`config.mk`:
```
export PLATFORM = asap7
export DESIGN_NAME = write_ptr_flag_ctrl
export DESIGN_NICKNAME = d
export VERILOG_FILES = /design/src/rtl/fifo_pkg.sv /design/src/rtl/ptr_sync.sv /design/src/rtl/write_ptr_flag_ctrl.sv
export SDC_FILE = /design/constraint.sdc
export NUM_CORES = 1
export LEC_CHECK = 0
export ABC_AREA = 1
export BUFFER_PORTS_ARGS = -buffer_cell BUFx3_ASAP7_75t_R
export CAP_MARGIN = 20
export CORE_UTILIZATION = 45
export CORNER = BC
export DETAILED_ROUTE_END_ITERATION = 16
export PLACE_DENSITY_LB_ADDON = 0.2
export SLEW_MARGIN = 10
export SYNTH_ARGS = -nofsm -noshare
export SYNTH_HDL_FRONTEND = slang
export SYNTH_SLANG_ARGS = --single-unit
```
`constraint.sdc`:
```
# times in ps, capacitances in fF
create_clock -name CLK_WRITE -period 670 [get_ports CLK_WRITE]
set_input_delay 67 -clock CLK_WRITE [delete_from_list [all_inputs] [get_ports CLK_WRITE]]
set_output_delay 67 -clock CLK_WRITE [all_outputs]
set_load 2 [all_outputs]
```
`src/rtl/fifo_pkg.sv`:
```
// Shared FIFO pointer helpers: depth derivation and Gray/binary conversion,
// used by both the write-side and read-side pointer/flag blocks.
package fifo_pkg;

    // Widest pointer the helpers handle; callers zero-extend into this word
    // and truncate the result back to their own pointer width.
    localparam int PTR_MAX_W = 32;

    typedef logic [PTR_MAX_W-1:0] ptr_word_t;

    function automatic int fifo_depth(input int addr_width);
        return 1 << addr_width;
    endfunction

    function automatic ptr_word_t bin2gray(input ptr_word_t bin);
        return bin ^ (bin >> 1);
    endfunction

    // Prefix XOR from the MSB down; zero upper bits leave the result unchanged.
    function automatic ptr_word_t gray2bin(input ptr_word_t gray);
        ptr_word_t bin;
        bin[PTR_MAX_W-1] = gray[PTR_MAX_W-1];
        for (int i = PTR_MAX_W - 2; i >= 0; i--) begin
            bin[i] = bin[i+1] ^ gray[i];
        end
        return bin;
    endfunction

endpackage

```
`src/rtl/ptr_sync.sv`:
```
// Multi-flop synchronizer for a Gray-coded pointer crossing into this domain.
module ptr_sync #(
    parameter int WIDTH  = 6,
    parameter int STAGES = 2
) (
    input  logic             clk,
    input  logic             rst,
    input  logic [WIDTH-1:0] async_ptr,
    output logic [WIDTH-1:0] sync_ptr
);

    logic [WIDTH-1:0] sync_q [STAGES];

    // Shift the incoming pointer through the flop chain; reset clears every stage.
    always_ff @(posedge clk) begin
        if (rst) begin
            for (int i = 0; i < STAGES; i++) begin
                sync_q[i] <= '0;
            end
        end else begin
            sync_q[0] <= async_ptr;
            for (int i = 1; i < STAGES; i++) begin
                sync_q[i] <= sync_q[i-1];
            end
        end
    end

    assign sync_ptr = sync_q[STAGES-1];

endmodule

```
`src/rtl/write_ptr_flag_ctrl.sv`:
```
// Write-side pointer and flag control of an asynchronous FIFO: binary/Gray
// write pointer, synchronized read pointer, full/almost-full flags, free-slot
// count and a sticky overflow error.
module write_ptr_flag_ctrl
    import fifo_pkg::*;
#(
    parameter int ADDR_WIDTH      = 5,
    parameter int SYNC_STAGES     = 2,
    parameter int ALMOST_FULL_LVL = 4
) (
    input  logic                  CLK_WRITE,
    input  logic                  WR_RST,
    input  logic                  WR_EN,
    input  logic [ADDR_WIDTH:0]   rptr_gray_async,
    input  logic                  OVF_CLR,
    output logic [ADDR_WIDTH-1:0] ADDR_WR,
    output logic [ADDR_WIDTH:0]   wptr_gray,
    output logic                  WR_ACK,
    output logic                  FULL_FLAG,
    output logic                  ALMOST_FULL,
    output logic [ADDR_WIDTH:0]   FREE_CNT,
    output logic                  OVF_ERR
);

    localparam int PTR_W = ADDR_WIDTH + 1;
    localparam int DEPTH = fifo_depth(ADDR_WIDTH);

    localparam logic [PTR_W-1:0] DEPTH_CNT = PTR_W'(DEPTH);
    localparam logic [PTR_W-1:0] AF_LVL    = PTR_W'(ALMOST_FULL_LVL);
    // Full when the Gray write pointer equals the read pointer with its two
    // MSBs flipped, i.e. exactly one lap ahead.
    localparam logic [PTR_W-1:0] FULL_MASK = PTR_W'(3) << (PTR_W - 2);

    if (SYNC_STAGES < 2 || SYNC_STAGES > 4) begin : g_bad_sync
        $error("SYNC_STAGES must be in 2..4");
    end
    if (ALMOST_FULL_LVL < 1 || ALMOST_FULL_LVL > DEPTH - 1) begin : g_bad_af
        $error("ALMOST_FULL_LVL must be in 1..DEPTH-1");
    end

    logic [PTR_W-1:0] wbin;
    logic [PTR_W-1:0] wbin_next;
    logic [PTR_W-1:0] wgray_next;
    logic [PTR_W-1:0] rsync;
    logic [PTR_W-1:0] rbin;
    logic [PTR_W-1:0] used_next;
    logic [PTR_W-1:0] free_next;
    logic             full_next;
    logic             almost_next;

    ptr_sync #(
        .WIDTH  (PTR_W),
        .STAGES (SYNC_STAGES)
    ) u_rptr_sync (
        .clk       (CLK_WRITE),
        .rst       (WR_RST),
        .async_ptr (rptr_gray_async),
        .sync_ptr  (rsync)
    );

    // Accept is combinational so it can drive the RAM write enable directly.
    assign WR_ACK  = WR_EN & ~FULL_FLAG & ~WR_RST;
    assign ADDR_WR = wbin[ADDR_WIDTH-1:0];

    // Next-state pointer and flag values; both a write and a read-pointer
    // move in the same cycle land in these results.
    always_comb begin
        wbin_next   = wbin + PTR_W'(WR_ACK);
        wgray_next  = PTR_W'(bin2gray(ptr_word_t'(wbin_next)));
        rbin        = PTR_W'(gray2bin(ptr_word_t'(rsync)));
        used_next   = wbin_next - rbin;
        free_next   = DEPTH_CNT - used_next;
        full_next   = (wgray_next == (rsync ^ FULL_MASK));
        almost_next = (free_next <= AF_LVL) | full_next;
    end

    // Pointer and status registers, all updated from the next-state values.
    always_ff @(posedge CLK_WRITE) begin
        if (WR_RST) begin
            wbin        <= '0;
            wptr_gray   <= '0;
            FULL_FLAG   <= 1'b0;
            ALMOST_FULL <= 1'b0;
            FREE_CNT    <= DEPTH_CNT;
        end else begin
            wbin        <= wbin_next;
            wptr_gray   <= wgray_next;
            FULL_FLAG   <= full_next;
            ALMOST_FULL <= almost_next;
            FREE_CNT    <= free_next;
        end
    end

    // Sticky overflow: a write attempt while full sets it and beats a clear.
    always_ff @(posedge CLK_WRITE) begin
        if (WR_RST) begin
            OVF_ERR <= 1'b0;
        end else if (WR_EN && FULL_FLAG) begin
            OVF_ERR <= 1'b1;
        end else if (OVF_CLR) begin
            OVF_ERR <= 1'b0;
        end
    end

endmodule

```
Word level (Yosys, flattened, before mapping)
Memories as Yosys holds them, arrays and structs flattened.
Index checks and enable logic that the tools add are counted.

storage, ports and cells
  memories kept = 1
  bits in writable memories = 12
  input bits = 10
  output and inout bits = 21
  flip-flop bits (word level) = 21
  word-level logic and storage cells = 35

cells by class
  reductions and logical operators = 2
  bitwise operators = 14
  equality and inequality tests = 1
  $lt $le $gt $ge = 1
  multiplexer cells = 7
  $add $sub $neg = 3

memory list
  name                words  bits a word  rd ports  clocked after memory_dff  wr ports  RTL line        source
  u_rptr_sync.sync_q  2      6            2         0                         2         ptr_sync.sv:12  logic [WIDTH-1:0] sync_q [STAGES];

operators with widths
  operator             number
  $mux 6               2
  $add 6x1->6          1
  $eq 6x6->1           1
  $le 6x3->1 const B   1
  $sub 6x6->6          1
  $sub 6x6->6 const A  1
  $xor 6x5->6          1
  $mux 1               5
  $xor 1x1->1          5
  $or 1x1->1           3
  $and 1x1->1          2
  $not 1->1            2
  $not 2->2            1
  $reduce_bool 2->1    1
  $logic_and 1x1->1    1

Longest topological paths before layout
Gate-level depths: netlist of the first run.

  depth after elaboration = 9
  depth in mapped cells = 15
  mapped depth without buffers = 15

By module
Synthesis of the first run repeated with hierarchy kept, for this count alone.

second synthesis, totals
  cells, all modules = 259
  area total of the unflattened synthesis = 32.440 µm²

modules (own cells, without submodules)
  module               cells each  instances  area each (µm²)  seq. area each (µm²)
  write_ptr_flag_ctrl  216         1          26.084           5.832
  ptr_sync             43          1          6.357            3.499

Worst setup path before layout of the first run
OpenSTA, ideal clock, no wires.

  path kind = register to register
  start = memory u_rptr_sync.sync_q[1][5], in the netlist u_rptr_sync.sync_q[0][11]
  end = register ALMOST_FULL
  slack = 378.3 ps
  period minus slack after synthesis = 291.7 ps
  setup time = 9.0 ps
  arrival time = 282.6 ps
  required time = 661.0 ps
  cell stages (with the launch flop) = 15
  path buffers = 0
  cell sequence = DFFHQNx1 -> XOR2x2 -> NAND2x1 -> AOI21x1 -> OAI21x1 -> NAND2x2 -> XOR2x1 -> NOR2x2 -> FAx1 -> INVx1 -> NAND2x1 -> AOI21x1 -> OR2x2 -> NAND2x2 -> NOR2x2

RTL lines
  element               RTL line                   source
  from (decl)           ptr_sync.sv:12
  to (signal assigned)  write_ptr_flag_ctrl.sv:89  ALMOST_FULL <= almost_next;
  to (decl)             write_ptr_flag_ctrl.sv:20  output logic ALMOST_FULL,

==> results.yml, run 1 <==
yosys:
  syn_area_per_cell_um2: 0.128
  syn_nets: 231
  syn_area_um2: 28.1
  synth.distinct_cells: 24
  synth-seq-cells: 32
  ys_warn_count: 1
  ys_seq_area_frac: 0.332
  synth_area_leaders: "DFFHQNx1 (33%), XOR2x2 (11%), NOR2x1 (9.3%), AOI21x1 (9.1%), INVx1 (5.9%)"
  synth.top_cell.area_share: 0.332
  yosysTopAreaCell: "DFFHQNx1"
  synth_cells: 220
layout:
  num_antenna_cells: 0
  area.growth.synth_to_final_pct: 16.3
  nNetsFinal: 264
  post-route-util: 0.551
  drive_gt1_frac: 0.332
clock_tree:
  cts_made_buffers: 5
  clock_path_buffers: 2
  htree_levels: 2
  clk_latency_ps: 37
  cts_root_buffer: "BUFx2"
  hold_buffers: 0
  cts_resized: 0
  clock_sinks: 32
  cts_tree: "built"
  post-cts-setup-buffers: 0
  clk_pin_slew_worst_paths_ps: 22
job:
  maxCapViolCount: 0
critical_path:
  cp_top_family: "simple AND/OR/NAND/NOR gates"
  slowest_delay_ps: 54
  crit_buf_inv: 1
  crit_path_start_kind: "flip-flop"
  path_cells: "XOR2x2 > NAND2x1 > AOI21x1 > OAI21x1 > NAND2x2 > XOR2x1 > NOR2x2 > FAx1 > INVx1 > NAND2x1 > AOI21x1 > OR2x2 > NAND2x2"
  criticalPathCategory: "flip-flop to flip-flop"
  end_kind: "flip-flop"
  crit_arrival_ps: 327
  slowest_stage: "DFFHQNx1"
  crit_required_ps: 695
  critPathMaxFanout: 6
timing:
  hold_viol: 0
  max_clock_freq_mhz: 3300
  tns_ps: 0
  worst_pin_slew_ps: 88.8
  maxSlewHeadroom: 0.722
  slew_viol_final: 0
  period_share: 0.452
  rsz0062_at_grt: "false"
  clock_skew_ps: 3.52
  setup_violations: 0
  period_minus_slack_ps: 303
route:
  vias: 1653
  wl_m4_um: 32
  drt_pre_antenna_iters: 2
  drt-initial-drc-count: 5
  drcViolationCount: 0
  ant_nets: 0
  wl_m2_um: 147
  wl_m3_um: 184
  wl_um: 378
  wire_per_inst_um: 1.22
  viasPerCell: 5.35
die:
  die_h_um: 9.90
  die_area_um2: 98.0
  start_util: 0.474
  core_area_um2: 59.2
  die_w_um: 9.90
  row_count: 28
  ios: 31
global_route:
  grt_max_degree: 18
  grt.overflow.total: 0
  track_usage: 0.0523
  grt_pass1_vias: 1642
  grt_pass1_wl_um: 664
pwr:
  p_leak_nw: 20.8
  vdd_ir_drop_max_mv: 1.12
  p_per_area_mw_per_mm2: 5800
  finalPower_mw: 0.189
outcome:
  status: "finished, final reports clean"
placement:
  routabilityCongestion: 0.519
  portBuffers: 30
  dpl.hpwl_um: 328
min_path:
  timing.hold.worst.class: "flip-flop to flip-flop"
==> worst reg2reg max path: cells and delay by family, from the launching register on <==
family / cells / stage delay, ps
AOI/OAI and AO/OA: 3 / 50
xor gates and xnor gates: 2 / 65
adders and majority gates: 1 / 18
buffers and inverters: 1 / 14
DFF: 1 / 54
and+or+nand+nor: 6 / 91
==> per-stage QoR <==
step	setup slack [ps]	cells	hold slack [ps]	cell area (um^2)
after CTS	366	309	33.4	32.6
after detailed placement	343	302	33.1	32.0
after global routing	354	309	34.5	32.6
after global placement	345	302	33.0	32.0
after floorplan	378	220	32.8	28.1
final	367	309	33.0	32.6
==> routing by layer <==
layer  share of wire  up-vias  global-route usage
M1                 -      727                   -
M6                 0        0                   0
M5             0.034        0              0.0189
M4             0.085       19              0.0269
M3              0.49       54               0.102
M7                 0        -                   0
M2              0.39      853               0.108
==> layout by cell type (no fill, tap or decap) <==
master	netlist	layout
BUFx2	3	6
INVx1	38	38
NAND2x2	4	4
OR3x1	1	1
AND4x1	2	2
NOR2x1	30	30
NAND2x1	19	19
OR2x2	1	1
NAND3x1	4	4
OA21x2	1	1
NOR3x2	1	1
AND3x1	2	2
AO21x1	1	1
XNOR2x2	2	2
DFFHQNx1	32	32
BUFx3	0	30
XOR2x2	19	19
NOR2x2	4	4
FAx1	1	1
BUFx12	0	1
NOR3x1	1	1
AOI21x1	22	22
OAI21x1	14	14
XOR2x1	2	2
AND2x2	15	15
==> cell families after synthesis <==
kind of cell | Yosys count | share of synthesized area
AOI/OAI and AO/OA | 38 | 0.156
xor gates and xnor gates | 23 | 0.132
adders and majority gates | 1 | 0.00727
buffers and inverters | 42 | 0.0722
DFF | 32 | 0.332
and+or+nand+nor | 84 | 0.300
==> flip-flops by register name, indices dropped and copies added (netlist names) <==
| register | count |
|---|---|
| wptr_gray | 6 |
| ALMOST_FULL | 1 |
| OVF_ERR | 1 |
| FULL_FLAG | 1 |
| wbin | 5 |
| FREE_CNT | 6 |
| u_rptr_sync.sync_q | 12 |
==> final timing paths <==
path                             start  slack, ps  cells past startpoint                       end
max          u_rptr_sync.sync_q[0][11]        367                     13               FREE_CNT[5]
min           u_rptr_sync.sync_q[0][0]         33                      1  u_rptr_sync.sync_q[0][6]
max reg2reg  u_rptr_sync.sync_q[0][11]        367                     13               FREE_CNT[5]
min reg2reg   u_rptr_sync.sync_q[0][0]         33                      1  u_rptr_sync.sync_q[0][6]
==> synthesized netlist by cell type, drive strengths merged <==
cell / count
AO21: 1
AND4: 2
OAI21: 14
XOR2: 21
FA: 1
DFFHQN: 32
OR3: 1
INV: 38
OA21: 1
NOR2: 34
AND2: 15
NAND3: 4
NOR3: 2
XNOR2: 2
BUF: 4
NAND2: 23
AOI21: 22
AND3: 2
OR2: 1
==> layout make-up <==
cell class | count | area (um^2)
multi-input cells | 146 | 16.7
well taps | 56 | 1.63
inverters | 38 | 1.66
fillers | 333 | 26.6
flip-flops and latches | 32 | 9.33
repair buffers | 30 | 2.62
clock buffers | 7 | 0.671
==> report_power, final <==
group          total (mW)  switching, mW  internal [mW]
logic              0.0635         0.0351         0.0284
clock network      0.0447         0.0227         0.0220
registers          0.0812        0.00261         0.0786
total               0.189         0.0604          0.129
Power figures use the tool's default switching activity.
==> run 2, diff against run 1 <==
Settings changed: ABC_AREA 1 to 0.
Clock period 670 ps to 317 ps, I/O delays scaled along.
==> results.yml, run 2 <==
pwr:
  vdd_ir_drop_max_mv: 2.24
  finalPower_mw: 0.387
  p_leak_nw: 21.5
  p_per_area_mw_per_mm2: 12200
  p_switching_mw: 0.112
  clockPowerShare: 0.226
  switching_share: 0.290
  intPower_mw: 0.275
  power_frac_comb: 0.330
  p_seq_frac: 0.444
clock_tree:
  clk_pin_slew_worst_paths_ps: 23
  cts_resized: 0
  cts_root_buffer: "BUFx2"
  htree_levels: 2
  clock_path_buffers: 2
  cts_made_buffers: 5
  clock_sinks: 32
  hold_buffers: 0
  post-cts-setup-buffers: 0
  cts_tree: "built"
  clk_latency_ps: 37
timing:
  hold_viol: 0
  worst_pin_slew_ps: 63.7
  setup_violations: 0
  clock_skew_ps: 3.09
  period_share: 0.954
  max_clock_freq_mhz: 3310
  rsz0062_at_grt: "false"
  slew_viol_final: 0
  maxSlewHeadroom: 0.801
  period_minus_slack_ps: 302
job:
  maxCapViolCount: 0
yosys:
  yosysTopAreaCell: "DFFHQNx1"
  syn_nets: 211
  synth-seq-cells: 32
  synth.most_common_cell: "DFFHQNx1"
  ys_warn_count: 1
  synth.distinct_cells: 32
  synth_area_leaders: "DFFHQNx1 (35%), XNOR2x2 (13%), AND2x2 (7.3%), NOR2x1 (7.3%), INVx1 (4.5%)"
  syn_area_per_cell_um2: 0.132
  syn_area_um2: 26.3
  synth_cells: 200
  ys_seq_area_frac: 0.354
  synth_commonest_cells: "DFFHQNx1 (32), INVx1 (27), AND2x2 (22), NOR2x1 (22), XNOR2x2 (22)"
  async_flop_share: 0
  ys.flop_type: "DFFHQNx1"
  synth.top_cell.area_share: 0.354
route:
  wl_m4_um: 36
  viasPerCell: 5.45
  wl_um: 404
  wire_per_inst_um: 1.35
  ant_nets: 0
  drt_pre_antenna_iters: 2
  wl_m3_um: 203
  drt-initial-drc-count: 20
  top_layer: "M5"
  wl_m2_um: 146
  drcViolationCount: 0
  vias: 1629
global_route:
  grt_max_degree: 13
  grt.overflow.total: 0
  track_usage: 0.0587
  grt_pass1_wl_um: 678
  grt_pass1_vias: 1610
layout:
  regArea_um2: 9.33
  top_regs: "u_rptr_sync.sync_q x12, FREE_CNT x6, wptr_gray x6"
  post-route-util: 0.550
  largest_reg_flops: 12
  area.growth.synth_to_final_pct: 20.3
  num_antenna_cells: 0
  fillers: 324
  multi_input_area_um2: 15.0
  top_register: "u_rptr_sync.sync_q"
  nNetsFinal: 254
  layout_common_cells: "BUFx3 (43), DFFHQNx1 (32), INVx1 (27)"
  layout_commonest_cell: "BUFx3"
  drive_gt1_frac: 0.449
  stdcell_count: 299
die:
  die_h_um: 9.65
  start_util: 0.458
  row_count: 28
  die_area_um2: 93.1
  die_w_um: 9.65
  ios: 31
  core_area_um2: 57.6
outcome:
  status: "finished, final reports clean"
placement:
  dpl.hpwl_um: 328
  portBuffers: 30
  routabilityCongestion: 0.522
  dp_cells: 291
critical_path:
  end_kind: "flip-flop"
  crit_path_start_kind: "flip-flop"
  critPathMaxFanout: 4
  crit_required_ps: 347
  criticalPathCategory: "flip-flop to flip-flop"
  crit_arrival_ps: 332
min_path:
  timing.hold.worst.class: "primary input to flip-flop"
-- run 2: layer usage --
| layer | vias to the layer above | GRT usage |
|---|---|---|
| M7 | - | 0 |
| M6 | 0 | 0 |
| M5 | 0 | 0.0232 |
| M4 | 19 | 0.0254 |
| M3 | 76 | 0.119 |
| M2 | 822 | 0.118 |
| M1 | 712 | - |
-- run 2: stage by stage --
| step | hold slack, ps | setup TNS, ps | instance area (um^2) | setup WS, ps |
|---|---|---|---|---|
| finish | 3.30 | 0 | 31.7 | 14.6 |
| CTS | 2.43 | 0 | 31.6 | 6.98 |
| global route | 1.46 | 0 | 31.7 | 5.71 |
| detailed placement | 33.1 | 0 | 31.0 | 5.23 |
| global placement | 32.9 | 0 | 31.0 | 7.63 |
| floorplan | 32.8 | -5.10 | 26.3 | -5.10 |
-- run 2: cell type report --
type                    count  share of cell area
flip-flops and latches     32               0.295
inverters                  29              0.0414
clock buffers               7              0.0189
multi-input cells         132               0.475
repair buffers             43               0.119
well taps                  56              0.0515
-- run 2: final timing paths --
check	start	endpoint	slack, ps	cells past startpoint
hold / removal	rptr_gray_async[2]	u_rptr_sync.sync_q[0][2]	3	2
setup / recovery	u_rptr_sync.sync_q[0][11]	ALMOST_FULL	15	12
setup reg to reg	u_rptr_sync.sync_q[0][11]	ALMOST_FULL	15	12
hold reg to reg	u_rptr_sync.sync_q[0][5]	u_rptr_sync.sync_q[0][11]	30	1
-- run 2: worst max-delay path, stage by stage, from the launching register on --
cell      delay [ps]
DFFHQNx1          46
XOR2x2            31
XNOR2x1           23
XOR2x2            29
OR3x1             25
NAND2x1           15
FAx1              21
BUFx3             21
OAI21x1            5
AND2x2            15
XNOR2x2           22
OA21x2            16
AND4x2            25
-- run 2: power groups by stage --
stage / registers, mW / clock network [mW] / logic (mW)
final: 0.172 / 0.0874 / 0.128
after global routing: 0.172 / 0.0930 / 0.134
after CTS: 0.172 / 0.0888 / 0.127
after detailed placement: 0.178 / 0 / 0.127
after global placement: 0.178 / 0 / 0.126
after floorplan: 0.178 / 0 / 0.0997
-- run 2: logic make-up (layout without fill, tap and decap cells) --
family,Yosys count,in the layout,share of synthesized area
AO/OA/AOI/OAI,27,27,0.125
buffers and inverters,36,79,0.0747
flip-flops,32,32,0.354
adder cells (fa/ha/maj),3,3,0.0177
XOR/XNOR,30,30,0.185
AND/OR/NAND/NOR,72,72,0.243
==> run 3, diff against run 2 <==
Clock period 317 ps to 300 ps, I/O delays scaled along.
==> results.yml, run 3 (synthesis gave the netlist of run 2 again) <==
clock_tree:
  cts_tree: "built"
  clk_pin_slew_worst_paths_ps: 21
  clk_latency_ps: 37
  clock_path_buffers: 2
  cts_made_buffers: 5
  clock_sinks: 32
  htree_levels: 2
  cts_root_buffer: "BUFx2"
  cts_resized: 0
global_route:
  track_usage: 0.0597
  grt.overflow.total: 0
  grt_pass1_vias: 1672
  grt_pass1_wl_um: 695
  grt_max_degree: 13
route:
  drcViolationCount: 0
  drt-initial-drc-count: 24
  vias: 1728
  wire_per_inst_um: 1.31
  top_layer: "M5"
  wl_m4_um: 28
  drt_pre_antenna_iters: 4
  viasPerCell: 5.43
  wl_um: 417
  wl_m2_um: 160
  ant_nets: 0
  wl_m3_um: 209
die:
  die_w_um: 9.65
  core_area_um2: 57.6
  start_util: 0.458
  die_h_um: 9.65
  die_area_um2: 93.1
  row_count: 28
  ios: 31
min_path:
  whs_endpoint: "u_rptr_sync.sync_q[0][1]"
  hp-start: "rptr_gray_async[1]"
  timing.hold.worst.class: "primary input to flip-flop"
  worstHoldPathCells: 2
critical_path:
  r2r_end: "ALMOST_FULL"
  crit_path_start_kind: "flip-flop"
  critPathMaxFanout: 4
  regToRegSetupSlack_ps: 4
  r2r-start: "u_rptr_sync.sync_q[0][10]"
  r2r_cells: 12
  end_kind: "flip-flop"
  criticalPathCategory: "flip-flop to flip-flop"
  crit_required_ps: 331
  crit_arrival_ps: 327
outcome:
  status: "finished, final reports clean"
timing:
  slew_viol_final: 0
  maxSlewHeadroom: 0.805
  setup_violations: 0
  rsz0062_at_grt: "true"
  period_share: 0.988
  worst_pin_slew_ps: 62.2
  period_minus_slack_ps: 296
  final.hold.worst_slack_ps: 3.00
  hold_viol: 0
  clock_skew_ps: 3.24
  max_clock_freq_mhz: 3370
layout:
  layout_common_cells: "BUFx3 (57), DFFHQNx1 (32), INVx1 (27)"
  top_regs: "u_rptr_sync.sync_q x12, FREE_CNT x6, wptr_gray x6"
  num_antenna_cells: 0
  largest_reg_flops: 12
  nNetsFinal: 273
  fillers: 322
  top_register: "u_rptr_sync.sync_q"
  drive_gt1_frac: 0.489
  area.growth.synth_to_final_pct: 26.3
  post-route-util: 0.578
  stdcell_area_um2: 33.3
  layout_commonest_cell: "BUFx3"
placement:
  routabilityCongestion: 0.526
  dpl.hpwl_um: 335
  portBuffers: 30
  place_area_um2: 32.0
job:
  maxCapViolCount: 0
pwr:
  p_leak_nw: 23.0
  p_per_area_mw_per_mm2: 12800
  vdd_ir_drop_max_mv: 2.57
-- run 3: worst max-delay path by stage --
stage                                         start          end  slack [ps]  cells after the start
after global placement    u_rptr_sync.sync_q[0][11]  ALMOST_FULL          -4                     11
after CTS                 u_rptr_sync.sync_q[0][11]  ALMOST_FULL         0.5                     12
after global routing      u_rptr_sync.sync_q[0][10]  ALMOST_FULL          -4                     12
final                     u_rptr_sync.sync_q[0][10]  ALMOST_FULL           4                     12
after detailed placement  u_rptr_sync.sync_q[0][11]  ALMOST_FULL          -6                     11
after floorplan           u_rptr_sync.sync_q[0][10]  ALMOST_FULL         -22                     11
-- run 3: area by class of cell --
class	instances	area, um^2	share of cell area
Multi-Input combinational cell	132	15.0	0.452
Sequential cell	32	9.33	0.280
Timing Repair Buffer	62	5.35	0.161
Tap cell	56	1.63	0.0491
Inverter	29	1.31	0.0394
Clock buffer	7	0.598	0.0180
-- run 3: timing repair --
action	4_1_cts	5_1_grt
pin swaps	2	4
hold buffers	0	5
endpoints found under the setup margin	1	1
hold endpoints to repair	0	5
setup buffers	1	2
-- run 3: report_power, final --
| part | leakage, nW | total (mW) | switching, mW | internal (mW) |
|---|---|---|---|---|
| Sequential | 5.17 | 0.181 | 0.00470 | 0.177 |
| Combinational | 17.4 | 0.152 | 0.0639 | 0.0883 |
| Clock | 0.391 | 0.0929 | 0.0544 | 0.0385 |
| Total | 23.0 | 0.427 | 0.123 | 0.304 |
-- run 3: through the flow --
step                cells  setup slack, ps  power, mW  TNS [ps]
finish                318             3.66      0.427         0
global route          318            -4.10      0.441     -4.10
CTS                   311            0.461      0.425         0
detailed placement    303            -6.14      0.335     -6.14
global placement      303            -3.64      0.333     -3.64
floorplan             200            -22.1      0.293     -22.1
-- run 3: critical path, cell delays in order, from the launching register on --
cell and delay, ps:
DFFHQNx1 43, XOR2x2 30, XNOR2x1 22, XNOR2x2 30, OR3x1 24, NAND2x1 15, FAx1 23, BUFx3 21
OAI21x1 5, AND2x2 15, XNOR2x2 21, OA21x2 16, AND4x2 25
-- run 3: routing by layer --
| metal | global-route usage | vias to the layer above |
|---|---|---|
| M4 | 0.0290 | 22 |
| M7 | 0 | - |
| M6 | 0 | 0 |
| M2 | 0.120 | 892 |
| M3 | 0.119 | 63 |
| M1 | - | 751 |
| M5 | 0.0241 | 0 |
